==> config.mk <==
export PLATFORM = ihp-sg13g2
export DESIGN_NAME = vec_mem_sequencer
export DESIGN_NICKNAME = d
export VERILOG_FILES = /design/src/rtl/vec_mem_sequencer_pkg.sv /design/src/rtl/vec_mem_sequencer.sv
export SDC_FILE = /design/constraint.sdc
export NUM_CORES = 1
export LEC_CHECK = 0
export BUFFER_PORTS_ARGS = -buffer_cell sg13g2_buf_2
export CAP_MARGIN = 20
export CORE_MARGIN = 35
export CORE_UTILIZATION = 50
export DETAILED_ROUTE_END_ITERATION = 10
export MAX_ROUTING_LAYER = Metal4
export PLACE_DENSITY = 0.78
export SLEW_MARGIN = 20
export SYNTH_ARGS = -nofsm -noshare
export SYNTH_HDL_FRONTEND = slang
export SYNTH_SLANG_ARGS = --single-unit
==> constraint.sdc <==
create_clock -name clk -period 2.09 [get_ports clk]
set_clock_uncertainty 0.1 [all_clocks]
set_input_delay 0.5225 -clock clk [delete_from_list [all_inputs] [get_ports clk]]
set_output_delay 0.5225 -clock clk [all_outputs]
set_load 0.01 [all_outputs]
==> src/rtl/vec_mem_sequencer_pkg.sv <==
// Shared definitions for the vector/scalar Avalon-MM data-port sequencer.
// Holds the FSM state encoding, the beat geometry (how many 32-bit Avalon
// beats make up one vector access) and the beat-index width.
package vec_mem_sequencer_pkg;

    localparam int VMS_ADDR_W     = 32;
    localparam int VMS_BEAT_W     = 32;
    localparam int VMS_VEC_W      = 128;
    localparam int VMS_BEATS      = VMS_VEC_W / VMS_BEAT_W;
    localparam int VMS_BEAT_IDX_W = $clog2(VMS_BEATS);

    typedef logic [VMS_BEAT_IDX_W-1:0] vms_beat_t;

    typedef enum logic [2:0] {
        IDLE    = 3'd0,
        RD_REQ  = 3'd1,
        RD_WAIT = 3'd2,
        WR_REQ  = 3'd3,
        DONE    = 3'd4
    } vms_state_t;

endpackage

==> src/rtl/vec_mem_sequencer.sv <==
// Avalon-MM data-port sequencer for the core's memory stage.
// Splits a scalar (1 beat) or vector (4 beats) load/store into single-word
// Avalon transfers, assembles 128-bit load data and stalls the pipeline until
// the access completes.
//
// Ports:
//   clk, rst                      core clock, synchronous active-high reset
//   mem_read, mem_write           requests from memory stage (write wins)
//   vector_op                     1 = 128-bit access, 0 = 32-bit access
//   addr, wdata                   base byte address and store data
//   rdata, rdata_valid            assembled load data, 1-cycle completion pulse
//   stall, busy                   hazard-unit stall (combinational), FSM active
//   avm_*                         Avalon-MM master (all outputs registered)
module vec_mem_sequencer
    import vec_mem_sequencer_pkg::*;
#(
    parameter int ADDR_W = VMS_ADDR_W,
    parameter int BEAT_W = VMS_BEAT_W,
    parameter int VEC_W  = VMS_VEC_W
) (
    input  logic              clk,
    input  logic              rst,
    input  logic              mem_read,
    input  logic              mem_write,
    input  logic              vector_op,
    input  logic [ADDR_W-1:0] addr,
    input  logic [VEC_W-1:0]  wdata,
    output logic [VEC_W-1:0]  rdata,
    output logic              rdata_valid,
    output logic              stall,
    output logic              busy,
    output logic [ADDR_W-1:0] avm_address,
    output logic              avm_read,
    output logic              avm_write,
    output logic [BEAT_W-1:0] avm_writedata,
    input  logic [BEAT_W-1:0] avm_readdata,
    input  logic              avm_waitrequest,
    input  logic              avm_readdatavalid
);

    vms_state_t        state_r,  state_s;
    vms_beat_t         beat_r,   beat_s;
    logic [ADDR_W-1:0] base_r,   base_s;
    logic [VEC_W-1:0]  wbuf_r,   wbuf_s;
    logic              vec_r,    vec_s;
    logic              load_r,   load_s;
    logic [VEC_W-1:0]  rdata_r,  rdata_s;
    logic              last_beat_s;

    logic [ADDR_W-1:0] avm_address_r, avm_address_s;
    logic [BEAT_W-1:0] avm_writedata_r, avm_writedata_s;
    logic              avm_read_r, avm_write_r, rdata_valid_r, busy_r;

    // Last beat of the current access: beat 0 for scalar, beat 3 for vector.
    always_comb begin
        if (vec_r) begin
            last_beat_s = (beat_r == VMS_BEAT_IDX_W'(VMS_BEATS - 1));
        end else begin
            last_beat_s = (beat_r == {VMS_BEAT_IDX_W{1'b0}});
        end
    end

    // Next-state, beat counter and latched-request logic.
    always_comb begin
        state_s = state_r;
        beat_s  = beat_r;
        base_s  = base_r;
        wbuf_s  = wbuf_r;
        vec_s   = vec_r;
        load_s  = load_r;
        rdata_s = rdata_r;
        case (state_r)
            IDLE: begin
                if (mem_write) begin
                    // Store takes priority when both requests are raised.
                    base_s  = addr & {{(ADDR_W-2){1'b1}}, 2'b00};
                    wbuf_s  = wdata;
                    vec_s   = vector_op;
                    load_s  = 1'b0;
                    beat_s  = {VMS_BEAT_IDX_W{1'b0}};
                    state_s = WR_REQ;
                end else if (mem_read) begin
                    base_s  = addr & {{(ADDR_W-2){1'b1}}, 2'b00};
                    wbuf_s  = wdata;
                    vec_s   = vector_op;
                    load_s  = 1'b1;
                    beat_s  = {VMS_BEAT_IDX_W{1'b0}};
                    rdata_s = {VEC_W{1'b0}};
                    state_s = RD_REQ;
                end else begin
                    state_s = IDLE;
                end
            end
            RD_REQ: begin
                if (!avm_waitrequest) begin
                    state_s = RD_WAIT;
                end else begin
                    state_s = RD_REQ;
                end
            end
            RD_WAIT: begin
                if (avm_readdatavalid) begin
                    rdata_s[BEAT_W*beat_r +: BEAT_W] = avm_readdata;
                    if (last_beat_s) begin
                        state_s = DONE;
                    end else begin
                        beat_s  = beat_r + VMS_BEAT_IDX_W'(1);
                        state_s = RD_REQ;
                    end
                end else begin
                    state_s = RD_WAIT;
                end
            end
            WR_REQ: begin
                if (!avm_waitrequest) begin
                    if (last_beat_s) begin
                        state_s = DONE;
                    end else begin
                        beat_s  = beat_r + VMS_BEAT_IDX_W'(1);
                        state_s = WR_REQ;
                    end
                end else begin
                    state_s = WR_REQ;
                end
            end
            DONE: begin
                // Request still visible here belongs to the finished access.
                beat_s  = {VMS_BEAT_IDX_W{1'b0}};
                state_s = IDLE;
            end
            default: begin
                beat_s  = {VMS_BEAT_IDX_W{1'b0}};
                state_s = IDLE;
            end
        endcase
    end

    // Avalon address/data for the beat the FSM will be presenting next cycle.
    always_comb begin
        avm_address_s   = base_s + ADDR_W'({beat_s, 2'b00});
        avm_writedata_s = wbuf_s[BEAT_W*beat_s +: BEAT_W];
    end

    // State, datapath and registered-output update.
    always_ff @(posedge clk) begin
        if (rst) begin
            state_r         <= IDLE;
            beat_r          <= {VMS_BEAT_IDX_W{1'b0}};
            base_r          <= {ADDR_W{1'b0}};
            wbuf_r          <= {VEC_W{1'b0}};
            vec_r           <= 1'b0;
            load_r          <= 1'b0;
            rdata_r         <= {VEC_W{1'b0}};
            avm_address_r   <= {ADDR_W{1'b0}};
            avm_writedata_r <= {BEAT_W{1'b0}};
            avm_read_r      <= 1'b0;
            avm_write_r     <= 1'b0;
            rdata_valid_r   <= 1'b0;
            busy_r          <= 1'b0;
        end else begin
            state_r       <= state_s;
            beat_r        <= beat_s;
            base_r        <= base_s;
            wbuf_r        <= wbuf_s;
            vec_r         <= vec_s;
            load_r        <= load_s;
            rdata_r       <= rdata_s;
            avm_read_r    <= (state_s == RD_REQ);
            avm_write_r   <= (state_s == WR_REQ);
            rdata_valid_r <= (state_s == DONE) && load_s;
            busy_r        <= (state_s != IDLE);
            if ((state_s == RD_REQ) || (state_s == WR_REQ)) begin
                avm_address_r   <= avm_address_s;
                avm_writedata_r <= avm_writedata_s;
            end else begin
                avm_address_r   <= avm_address_r;
                avm_writedata_r <= avm_writedata_r;
            end
        end
    end

    // Stall is the only combinational output: it must cover the IDLE accept
    // cycle and release in DONE so the pipeline advances exactly once.
    assign stall = ((state_r == IDLE) && (mem_read || mem_write)) ||
                   ((state_r != IDLE) && (state_r != DONE));

    assign rdata         = rdata_r;
    assign rdata_valid   = rdata_valid_r;
    assign busy          = busy_r;
    assign avm_address   = avm_address_r;
    assign avm_read      = avm_read_r;
    assign avm_write     = avm_write_r;
    assign avm_writedata = avm_writedata_r;

endmodule

==> flow_summary_export.csv, run 1 <==
group,metric,value,unit
status,status,"finished clean",
worst_setup_path,worstPathMaxFanout,8,
pwr,clkPwrFrac,0.298,
route,wl,86200,um
yosys,synth_top_cell_area_share,0.546,
worst_setup_path,critPathArrivalTime,2.06,ns
sta,max_slew_margin,0.884,
floorplanning,start_util,0.512,
floorplanning,die-area,106000,um2
floorplanning,nWellTaps,0,
route,detail-route-antenna-nets,0,
worst_setup_path,cp-endpoint,"avm_writedata[26]",
pwr,swShare,0.203,
route,metal3_length,39300,um
floorplanning,core_area,63600,um2
sta,drv_fanout,0,
placement,gp_congestion,0.783,
yosys,yosys.area_share.simple,0.172,
pwr,ir_worst_vdd,0.0116,V
finish,area_growth,29.8,%
yosys,synth_compound_area_frac,0.113,
sta,clock.fmax,0.514,GHz
worst_setup_path,worstRegToRegCells,11,
worst_setup_path,r2r_slack,0.14,ns
route,dr.pass1.iters,5,
worst_setup_path,worstSetupEndpointType,"flip-flop",
route,wl_metal2,44100,um
pwr,power.share.sequential,0.541,
yosys,synth.mux.area_fraction,0.109,
pwr,internal_power,0.0153,W
finish,nFillCells,2982,
route,wl_per_cell,31.9,um
worst_setup_path,r2r-end,"avm_address[31]",
flow_run,max_cap_viol_count,0,
sta,finalHoldViolCount,0,
clock_tree,h-tree-depth,3,
floorplanning,die_h,325,um
worst_setup_path,crit_required,2.20,ns
yosys,synthXorXnorAreaFrac,0.00401,
worst_setup_path,cp-start-kind,"input pin",
placement,placed_cells,2630,
route,vias,15700,
floorplanning,fp-row-count,66,
yosys,synth.top_cells.by_area,"dfrbpq_1, mux4_1, nand2_1",
route,drt_iter0_drc,859,
min_path,min_path_type,"flip-flop to flip-flop",
yosys,synth_area,32600,um2
yosys,synth.avg_cell_area,18.5,um2
grt,antenna_found_initial,0,
sta,fin_setup_tns,0,ns
pwr,p_comb_frac,0.161,
floorplanning,die_x,325,um
finish,post-route-util,0.665,
clock_tree,clock_latency,0.33,ns
sta,timing.hold.ws,0.175,ns
grt,first_global_vias,15900,
clock_tree,clock_sinks,363,
clock_tree,numCtsBuffers,55,
finish,drive_gt1_frac,0.204,
yosys,yosysWarnings,1,
sta,fin_crit,1.95,ns
placement,port_buffers,393,
route,metal4_length,2730,um
yosys,ys_ff_latch,363,
yosys,synth_comb_area_leader,"simple AND/OR/NAND/NOR gates",
clock_tree,cts_root_buf,"buf_8",
grt,grt_max_degree,9,
route,via_per_inst,5.83,
sta,setup_viol,0,
clock_tree,clkTransAtPathRegs,0.03,ns
yosys,seq_area_frac_synth,0.546,
pwr,p_per_area,456,nW/um2
finish,final_nets,2896,
grt,grt_overflow,0,
worst_setup_path,startpoint,"mem_read",
pwr,p_sw,0.00391,W
placement,hpwlAfterDp,70600,um
yosys,synth.largest_area_cell,"dfrbpq_1",
clock_tree,tritoncts,"done",
floorplanning,pin_count,396,
sta,slew_violations,0,
grt,grtUsageTotal,0.140,
sta,worst_slew_pin_slew,0.291,ns
pwr,power.leakage,1620,nW
clock_tree,cts.hold.buffers_added,0,
worst_setup_path,rr_startpoint,"state_r[0]",
finish,diodes,0,
clock_tree,clockBufferDepth,3,
yosys,syn_inst,1759,
sta,finalCritPeriodShare,0.932,
worst_setup_path,critPathKind,"input pin to flip-flop",
finish,stdcell_count,2698,
route,drc_errors,0,
yosys,ys_types,36,
grt,grt_pass1_wl,125000,um
==> worst max-delay path, cell delays in order <==
cell	delay [ns]
buf_2	0.07
or2_1	0.15
nand2_2	0.09
buf_1	0.14
buf_8	0.12
buf_4	0.12
buf_8	0.08
buf_1	0.24
mux4_1	0.30
mux2_1	0.12
nor2_1	0.06
nor2_1	0.04
==> cells in the final DEF, fill, tap and decap left out, drive strengths merged <==
master / count
a21o: 9
a21oi: 170
a221oi: 6
a22oi: 128
and2: 39
and3: 11
and4: 1
buf: 755
dfrbpq: 363
inv: 10
mux2: 61
mux4: 64
nand2: 298
nand2b: 11
nand3: 44
nand3b: 1
nand4: 20
nor2: 222
nor2b: 17
nor3: 16
nor4: 6
o21ai: 58
or2: 5
or3: 6
or4: 5
tiehi: 363
xnor2: 6
xor2: 3
==> flip-flops by register name, indices dropped and copies added, names as in the netlist <==
register       cells
rdata            128
avm_writedata     32
rdata_valid        1
beat_r             2
avm_address       32
state_r            3
wbuf_r           128
base_r            32
load_r             1
avm_write          1
busy               1
vec_r              1
avm_read           1
==> stage by stage <==
| stage | area [um2] | setup WS (ns) | power, W |
|---|---|---|---|
| 2_1_floorplan | 35200 | 0.000340 | 0.0124 |
| 3_3_place_gp | 39700 | -0.129 | 0.0134 |
| 3_5_place_dp | 39700 | -0.289 | 0.0136 |
| 4_1_cts | 42200 | 0.0105 | 0.0193 |
| 5_1_grt | 42300 | -0.0118 | 0.0198 |
| 6_report | 42300 | 0.143 | 0.0193 |
==> cells in the mapped netlist, drive strengths merged <==
| master | number |
|---|---|
| a21o | 9 |
| a21oi | 170 |
| a221oi | 6 |
| a22oi | 128 |
| and2 | 39 |
| and3 | 11 |
| and4 | 1 |
| buf | 178 |
| dfrbpq | 363 |
| inv | 10 |
| mux2 | 61 |
| mux4 | 64 |
| nand2 | 298 |
| nand2b | 11 |
| nand3 | 44 |
| nand3b | 1 |
| nand4 | 20 |
| nor2 | 222 |
| nor2b | 17 |
| nor3 | 16 |
| nor4 | 6 |
| o21ai | 58 |
| or2 | 5 |
| or3 | 6 |
| or4 | 5 |
| tiehi | 1 |
| xnor2 | 6 |
| xor2 | 3 |
==> power groups by stage <==
stage | sequential, W | clock, W | combinational [W]
CTS | 0.0104 | 0.00576 | 0.00307
detailed placement | 0.0105 | 0 | 0.00305
floorplan | 0.0105 | 0 | 0.00193
global route | 0.0105 | 0.00599 | 0.00338
finish | 0.0104 | 0.00574 | 0.00310
global placement | 0.0105 | 0 | 0.00297
==> worst min-delay path by stage <==
stage | start | to | slack (ns) | cells after the start
after floorplan | base_r[0] | base_r[0] | 0.15 | 1
after global placement | base_r[0] | base_r[0] | 0.17 | 1
after detailed placement | base_r[1] | base_r[1] | 0.17 | 1
after CTS | base_r[1] | base_r[1] | 0.17 | 1
after global routing | base_r[1] | base_r[1] | 0.18 | 1
final | base_r[1] | base_r[1] | 0.17 | 1
==> per-layer routing <==
layer / vias to the layer above / part of all wire / GRT usage
Metal5: - / 0 / -
Metal4: 0 / 0.032 / 0.00126
Metal3: 398 / 0.46 / 0.168
Metal2: 7327 / 0.51 / 0.244
Metal1: 8006 / - / -
==> cell families (layout without fill, tap and decap cells) <==
family / Yosys count / after routing
AND/OR/NAND/NOR: 702 / 702
AO/OA/AOI/OAI: 371 / 371
multiplexers: 125 / 125
other: 1 / 363
flip-flops: 363 / 363
XOR/XNOR: 9 / 9
buffers and inverters: 188 / 765
==> what timing repair did <==
action / in CTS / in global routing
hold endpoints to repair: 0 / 0
pin swaps: 2 / 4
endpoints found under the setup margin: 8 / 77
resized for setup: 1 / 9
setup buffers: 2 / 8
==> area by class of cell <==
cell class,count,area (um2),share of cell area
tie cells,363,2630,0.0623
clock buffers,58,2430,0.0576
multi-input cells,1207,13000,0.307
flip-flops and latches,363,17800,0.421
repair buffers,697,6390,0.151
inverters,10,54.4,0.00129
No activity file was read; power rests on OpenSTA's default activity.
==> inputs of run 2 (changes only) <==
- SETUP_SLACK_MARGIN: default -> 0.3
==> run 2 against run 1 <==
  * Routed wire length fell by 0.41%
  * Utilization rose by 0.59 points
  * Global-route usage fell by 0.084 points
  * Design area rose by 0.89%
  * Total power rose by 0.59%
  * First-iteration DRC count rose by 12%
  * Via count rose by 1.2%
  * Flip-flop and latch count did not move
  * Critical path type unchanged
  * Largest cell class unchanged
  * Highest routed layer unchanged
==> flow_summary_export.csv, run 2 (synthesized netlist as in run 1, its figures left out) <==
group,metric,value,unit
flow_run,max_cap_viol_count,0,
sta,finalHoldViolCount,0,
route,wl,85800,um
route,detail-route-antenna-nets,0,
worst_setup_path,cpMostUsedCell,"buf_2",
placement,gp_congestion,0.780,
route,dr.pass1.iters,5,
min_path,min_from,"base_r[0]",
route,drc_errors,0,
clock_tree,clock_latency,0.33,ns
clock_tree,tritoncts,"done",
placement,hpwlAfterDp,70100,um
placement,postPlaceCellArea,39700,um2
grt,first_global_vias,16100,
route,wl_per_cell,31.5,um
grt,grt_max_degree,9,
floorplanning,pin_count,396,
sta,rsz0062_at_grt,"yes",
floorplanning,nWellTaps,0,
pwr,ir_worst_vdd,0.0115,V
min_path,hold_end,"base_r[0]",
floorplanning,die-area,106000,um2
finish,drive_gt1_frac,0.222,
clock_tree,clockBufferDepth,3,
sta,drv_fanout,0,
worst_setup_path,r2r_slack,0.30,ns
worst_setup_path,critPathArrivalTime,1.92,ns
floorplanning,die_h,325,um
sta,clock.fmax,0.548,GHz
finish,nFillCells,3005,
finish,final_area,42700,um2
status,status,"finished clean",
sta,slew_violations,0,
finish,diodes,0,
sta,fin_crit,1.82,ns
route,wl_metal2,44100,um
worst_setup_path,rr_startpoint,"state_r[1]",
finish,final_common_cell,"buf_2",
floorplanning,start_util,0.512,
sta,worst_slew_pin_slew,0.248,ns
grt,grt_pass1_wl,124000,um
sta,setup_viol,0,
pwr,power.leakage,1590,nW
route,metal4_length,3130,um
floorplanning,fp-row-count,66,
floorplanning,die_x,325,um
clock_tree,h-tree-depth,3,
route,metal3_length,38600,um
worst_setup_path,path_cells,"buf_2 > or2_1 > nand2_2 > buf_2 > buf_8 > buf_4 > nand3_1 > a221oi_1 > buf_2 > a21o_1 > nand3_1 > a21oi_1",
grt,antenna_found_initial,0,
route,maxUsedRoutingLayer,"Metal4",
grt,grtUsageTotal,0.139,
worst_setup_path,critPathBufInv,5,
finish,area_growth,31.0,%
route,drt_iter0_drc,963,
route,vias,15900,
finish,final_nets,2921,
floorplanning,core_area,63600,um2
placement,port_buffers,393,
worst_setup_path,critPathKind,"input pin to flip-flop",
finish,final_cell_mix,"buf_2, tiehi, dfrbpq_1",
worst_setup_path,worstRegToRegCells,10,
worst_setup_path,crit_family,"buffers and inverters",
min_path,min_path_cells,1,
worst_setup_path,worstSetupEndpointType,"flip-flop",
placement,placed_cells,2629,
worst_setup_path,worstPathMaxFanout,8,
pwr,p_per_area,454,nW/um2
min_path,min_path_type,"flip-flop to flip-flop",
worst_setup_path,crit_required,2.19,ns
sta,finalCritPeriodShare,0.873,
clock_tree,cts.hold.buffers_added,0,
worst_setup_path,cp-start-kind,"input pin",
clock_tree,cts_root_buf,"buf_8",
clock_tree,clock_sinks,363,
worst_setup_path,r2r-end,"avm_address[10]",
finish,stdcell_count,2723,
route,via_per_inst,5.85,
clock_tree,clkTransAtPathRegs,0.03,ns
worst_setup_path,cp_slowest_stage_delay,0.22,ns
grt,grt_overflow,0,
worst_setup_path,critPathSlowestCell,"a221oi_1",
sta,max_slew_margin,0.901,
clock_tree,numCtsBuffers,55,
[run 2: cell count changes in the layout (fill, tap and decap cells not counted), moves of 3 or more]
cell / previous run / this run
a21oi_1: 168 / 165
nor2b_2: 0 / 5
nor3_1: 14 / 11
nor2b_1: 17 / 12
buf_1: 218 / 212
nor3_2: 2 / 5
buf_8: 31 / 36
a21oi_2: 2 / 5
buf_2: 436 / 461
[run 2: per-stage QoR]
step                hold slack, ns  total power (W)  utilization  setup TNS [ns]  setup slack, ns
floorplan                    0.155           0.0126            -               0           0.0733
global placement             0.165           0.0135        0.624          -0.425          -0.0344
detailed placement           0.170           0.0136        0.624           -1.70           -0.101
CTS                          0.177           0.0193        0.666               0            0.271
global route                 0.190           0.0200        0.671               0            0.224
finish                       0.173           0.0194        0.671               0            0.266
[run 2: cell type report]
class                           count  area (um2)  share of cell area
Multi-Input combinational cell   1207       13100               0.306
Timing Repair Buffer              722        6680               0.157
Tie cell                          363        2630              0.0618
Sequential cell                   363       17800               0.417
Clock buffer                       58        2430              0.0571
Inverter                           10        54.4             0.00128
[run 2: report_power, final]
group / internal [W] / switching (W)
registers: 0.0102 / 0.000208
clock network: 0.00370 / 0.00204
logic: 0.00152 / 0.00169
[run 2: timing repair]
action	4_1_cts	5_1_grt
setup buffers	21	15
resized for setup	16	57
setup endpoints to repair	185	231
pin swaps	12	21
cloned	0	0
[run 2: how the worst max path moves through the flow]
stage	from	endpoint	cells after the start
2_1_floorplan	mem_write	stall	10
3_3_place_gp	mem_read	avm_address[29]	10
3_5_place_dp	mem_read	avm_writedata[25]	12
4_1_cts	mem_write	stall	6
5_1_grt	state_r[1]	avm_address[10]	11
6_report	mem_write	avm_address[10]	12
[run 2: layer usage]
metal | vias up | track usage
Metal1 | 8036 | -
Metal2 | 7412 | 0.245
Metal3 | 479 | 0.163
Metal4 | 0 | 0.00280
Metal5 | - | -
[run 2: worst reg2reg max path: stages, from the launching register on]
cell      delay (ns)
dfrbpq_2        0.21
nor3_2          0.15
nand2_2         0.14
mux2_2          0.18
nand3_1         0.07
buf_2           0.12
a221oi_1        0.20
buf_2           0.18
a21o_1          0.13
nand3_1         0.10
a21oi_1         0.09
==> inputs of run 3 (changes only) <==
- clock period: 2.09 -> 1.5 ns (I/O delays scaled with it)
==> run 3 against run 2 <==
  * The run now ends with setup timing unresolved
  * Count of clock-buffer cells in the layout unchanged
  * Routed wire length up 22%
  * First-iteration DRC count increased by 40%
  * Die area is the same
  * Sequential power increased by 40%
  * Global-route usage grew 1.3 points
  * Clock power is 40% higher
  * Sequential share of layout area down 6.0 points
  * Worst hold slack got worse by 0.050 ns
  * Total power is 55% higher
  * Design area up 17%
  * Largest cell class unchanged
==> flow_summary_export.csv, run 3 (synthesized netlist as in run 1, its figures left out) <==
group,metric,value,unit
finish,final_common_cell,"buf_2",
route,drc_errors,0,
floorplanning,die-area,106000,um2
pwr,power.share.sequential,0.486,
pwr,power.leakage,1380,nW
route,metal3_length,42100,um
floorplanning,core_area,63600,um2
pwr,swShare,0.217,
route,wl_metal2,55500,um
placement,gp_congestion,0.765,
route,drt_iter0_drc,1347,
route,vias,18400,
sta,setup_viol,244,
grt,grtUsageTotal,0.152,
pwr,ir_worst_vdd,0.0240,V
grt,first_global_vias,17100,
sta,rsz0062_at_grt,"yes",
clock_tree,tritoncts,"done",
finish,area_growth,52.8,%
route,wl,105000,um
floorplanning,die_x,325,um
floorplanning,fp-row-count,66,
finish,drive_gt1_frac,0.351,
pwr,p_sw,0.00649,W
sta,worst_slack,-0.359,ns
pwr,p_per_area,602,nW/um2
status,status,"finished with violations",
floorplanning,nWellTaps,0,
sta,fin_crit,1.86,ns
clock_tree,clock_sinks,363,
grt,grt_overflow,0,
placement,preCtsSetupSlack,-0.494,ns
worst_setup_path,crit_required,1.60,ns
min_path,min_path_type,"input pin to flip-flop",
flow_run,max_cap_viol_count,0,
sta,drv_fanout,0,
status,violations,"setup timing",
pwr,p_comb_frac,0.245,
worst_setup_path,cp-start-kind,"flip-flop",
route,dr.pass1.iters,5,
placement,postPlaceCellArea,41300,um2
sta,finalCritPeriodShare,1.24,
worst_setup_path,critPathKind,"flip-flop to flip-flop",
finish,diodes,0,
sta,slew_violations,0,
finish,final_area,49800,um2
grt,grt_pass1_wl,136000,um
clock_tree,cts_root_buf,"buf_8",
clock_tree,numCtsBuffers,55,
floorplanning,start_util,0.512,
placement,hpwlAfterDp,71600,um
finish,post-route-util,0.783,
worst_setup_path,worstSetupEndpointType,"flip-flop",
clock_tree,h-tree-depth,3,
clock_tree,clock_latency,0.34,ns
clock_tree,clkTransAtPathRegs,0.03,ns
sta,worst_slew_pin_slew,0.293,ns
finish,stdcell_count,2939,
route,maxUsedRoutingLayer,"Metal4",
grt,grt_max_degree,9,
sta,clock.fmax,0.538,GHz
route,detail-route-antenna-nets,0,
worst_setup_path,critPathArrivalTime,1.96,ns
sta,max_slew_margin,0.883,
worst_setup_path,worstPathMaxFanout,4,
route,via_per_inst,6.26,
grt,antenna_found_initial,0,
clock_tree,clockBufferDepth,3,
floorplanning,die_h,325,um
sta,finalHoldViolCount,0,
placement,placed_cells,2761,
route,wl_per_cell,35.6,um
worst_setup_path,r2r_slack,-0.36,ns
finish,final_nets,3137,
route,metal4_length,7220,um
pwr,clkPwrFrac,0.269,
floorplanning,pin_count,396,
pwr,internal_power,0.0235,W
placement,port_buffers,393,
finish,final_cell_mix,"buf_2, tiehi, dfrbpq_1",
## run 3: cell types whose count changed in the layout (fill, tap and decap cells not counted), sizes merged
cell	before	now
buf	780	996
## run 3: worst max-delay path, stage by stage, from the launching register on
cell and delay (ns):
dfrbpq_2 0.19, buf_8 0.08, nand2b_2 0.11, a221oi_1 0.20, a21o_1 0.14, nand3_1 0.11
buf_4 0.13, a221oi_1 0.19, buf_1 0.13, buf_1 0.09, nand4_1 0.08, nor2b_1 0.09
o21ai_1 0.08
## run 3: path summary, 6_finish.rpt
check,startpoint,endpoint,cells after the start
worst max-delay path,state_r[0],avm_address[30],12
worst min-delay path,wdata[77],wbuf_r[77],3
worst max register to register,state_r[0],avm_address[30],12
worst min register to register,base_r[0],base_r[0],1
## run 3: power by group through the flow
stage,logic [W],registers [W],clock network (W)
after CTS,0.00586,0.0145,0.00802
final,0.00734,0.0146,0.00806
after detailed placement,0.00462,0.0146,0
after global placement,0.00450,0.0146,0
after floorplan,0.00302,0.0146,0
after global routing,0.00771,0.0146,0.00835
## run 3: layout make-up
| class | count | area, um2 |
|---|---|---|
| multi-input cells | 1207 | 14400 |
| repair buffers | 938 | 12500 |
| clock buffers | 58 | 2430 |
| fillers | 2245 | 13800 |
| inverters | 10 | 67.1 |
| tie cells | 363 | 2630 |
| flip-flops and latches | 363 | 17800 |
## run 3: what timing repair did
item | 4_1_cts | 5_1_grt
setup buffers | 68 | 52
hold buffers | 0 | 0
endpoints found under the setup margin | 355 | 365
pin swaps | 176 | 197
resized for setup | 302 | 361
## run 3: stage by stage
stage	total power (W)	TNS, ns	hold slack [ns]
floorplan	0.0176	-23.69	0.155
global placement	0.0191	-88.40	0.164
detailed placement	0.0193	-103.83	0.167
CTS	0.0284	-29.81	0.0850
global route	0.0307	-57.07	0.0807
finish	0.0300	-35.47	0.123
## run 3: routing by layer
metal / vias to the layer above / global-route usage
Metal5: - / -
Metal2: 8912 / 0.285
Metal3: 961 / 0.164
Metal1: 8516 / -
Metal4: 0 / 0.00421
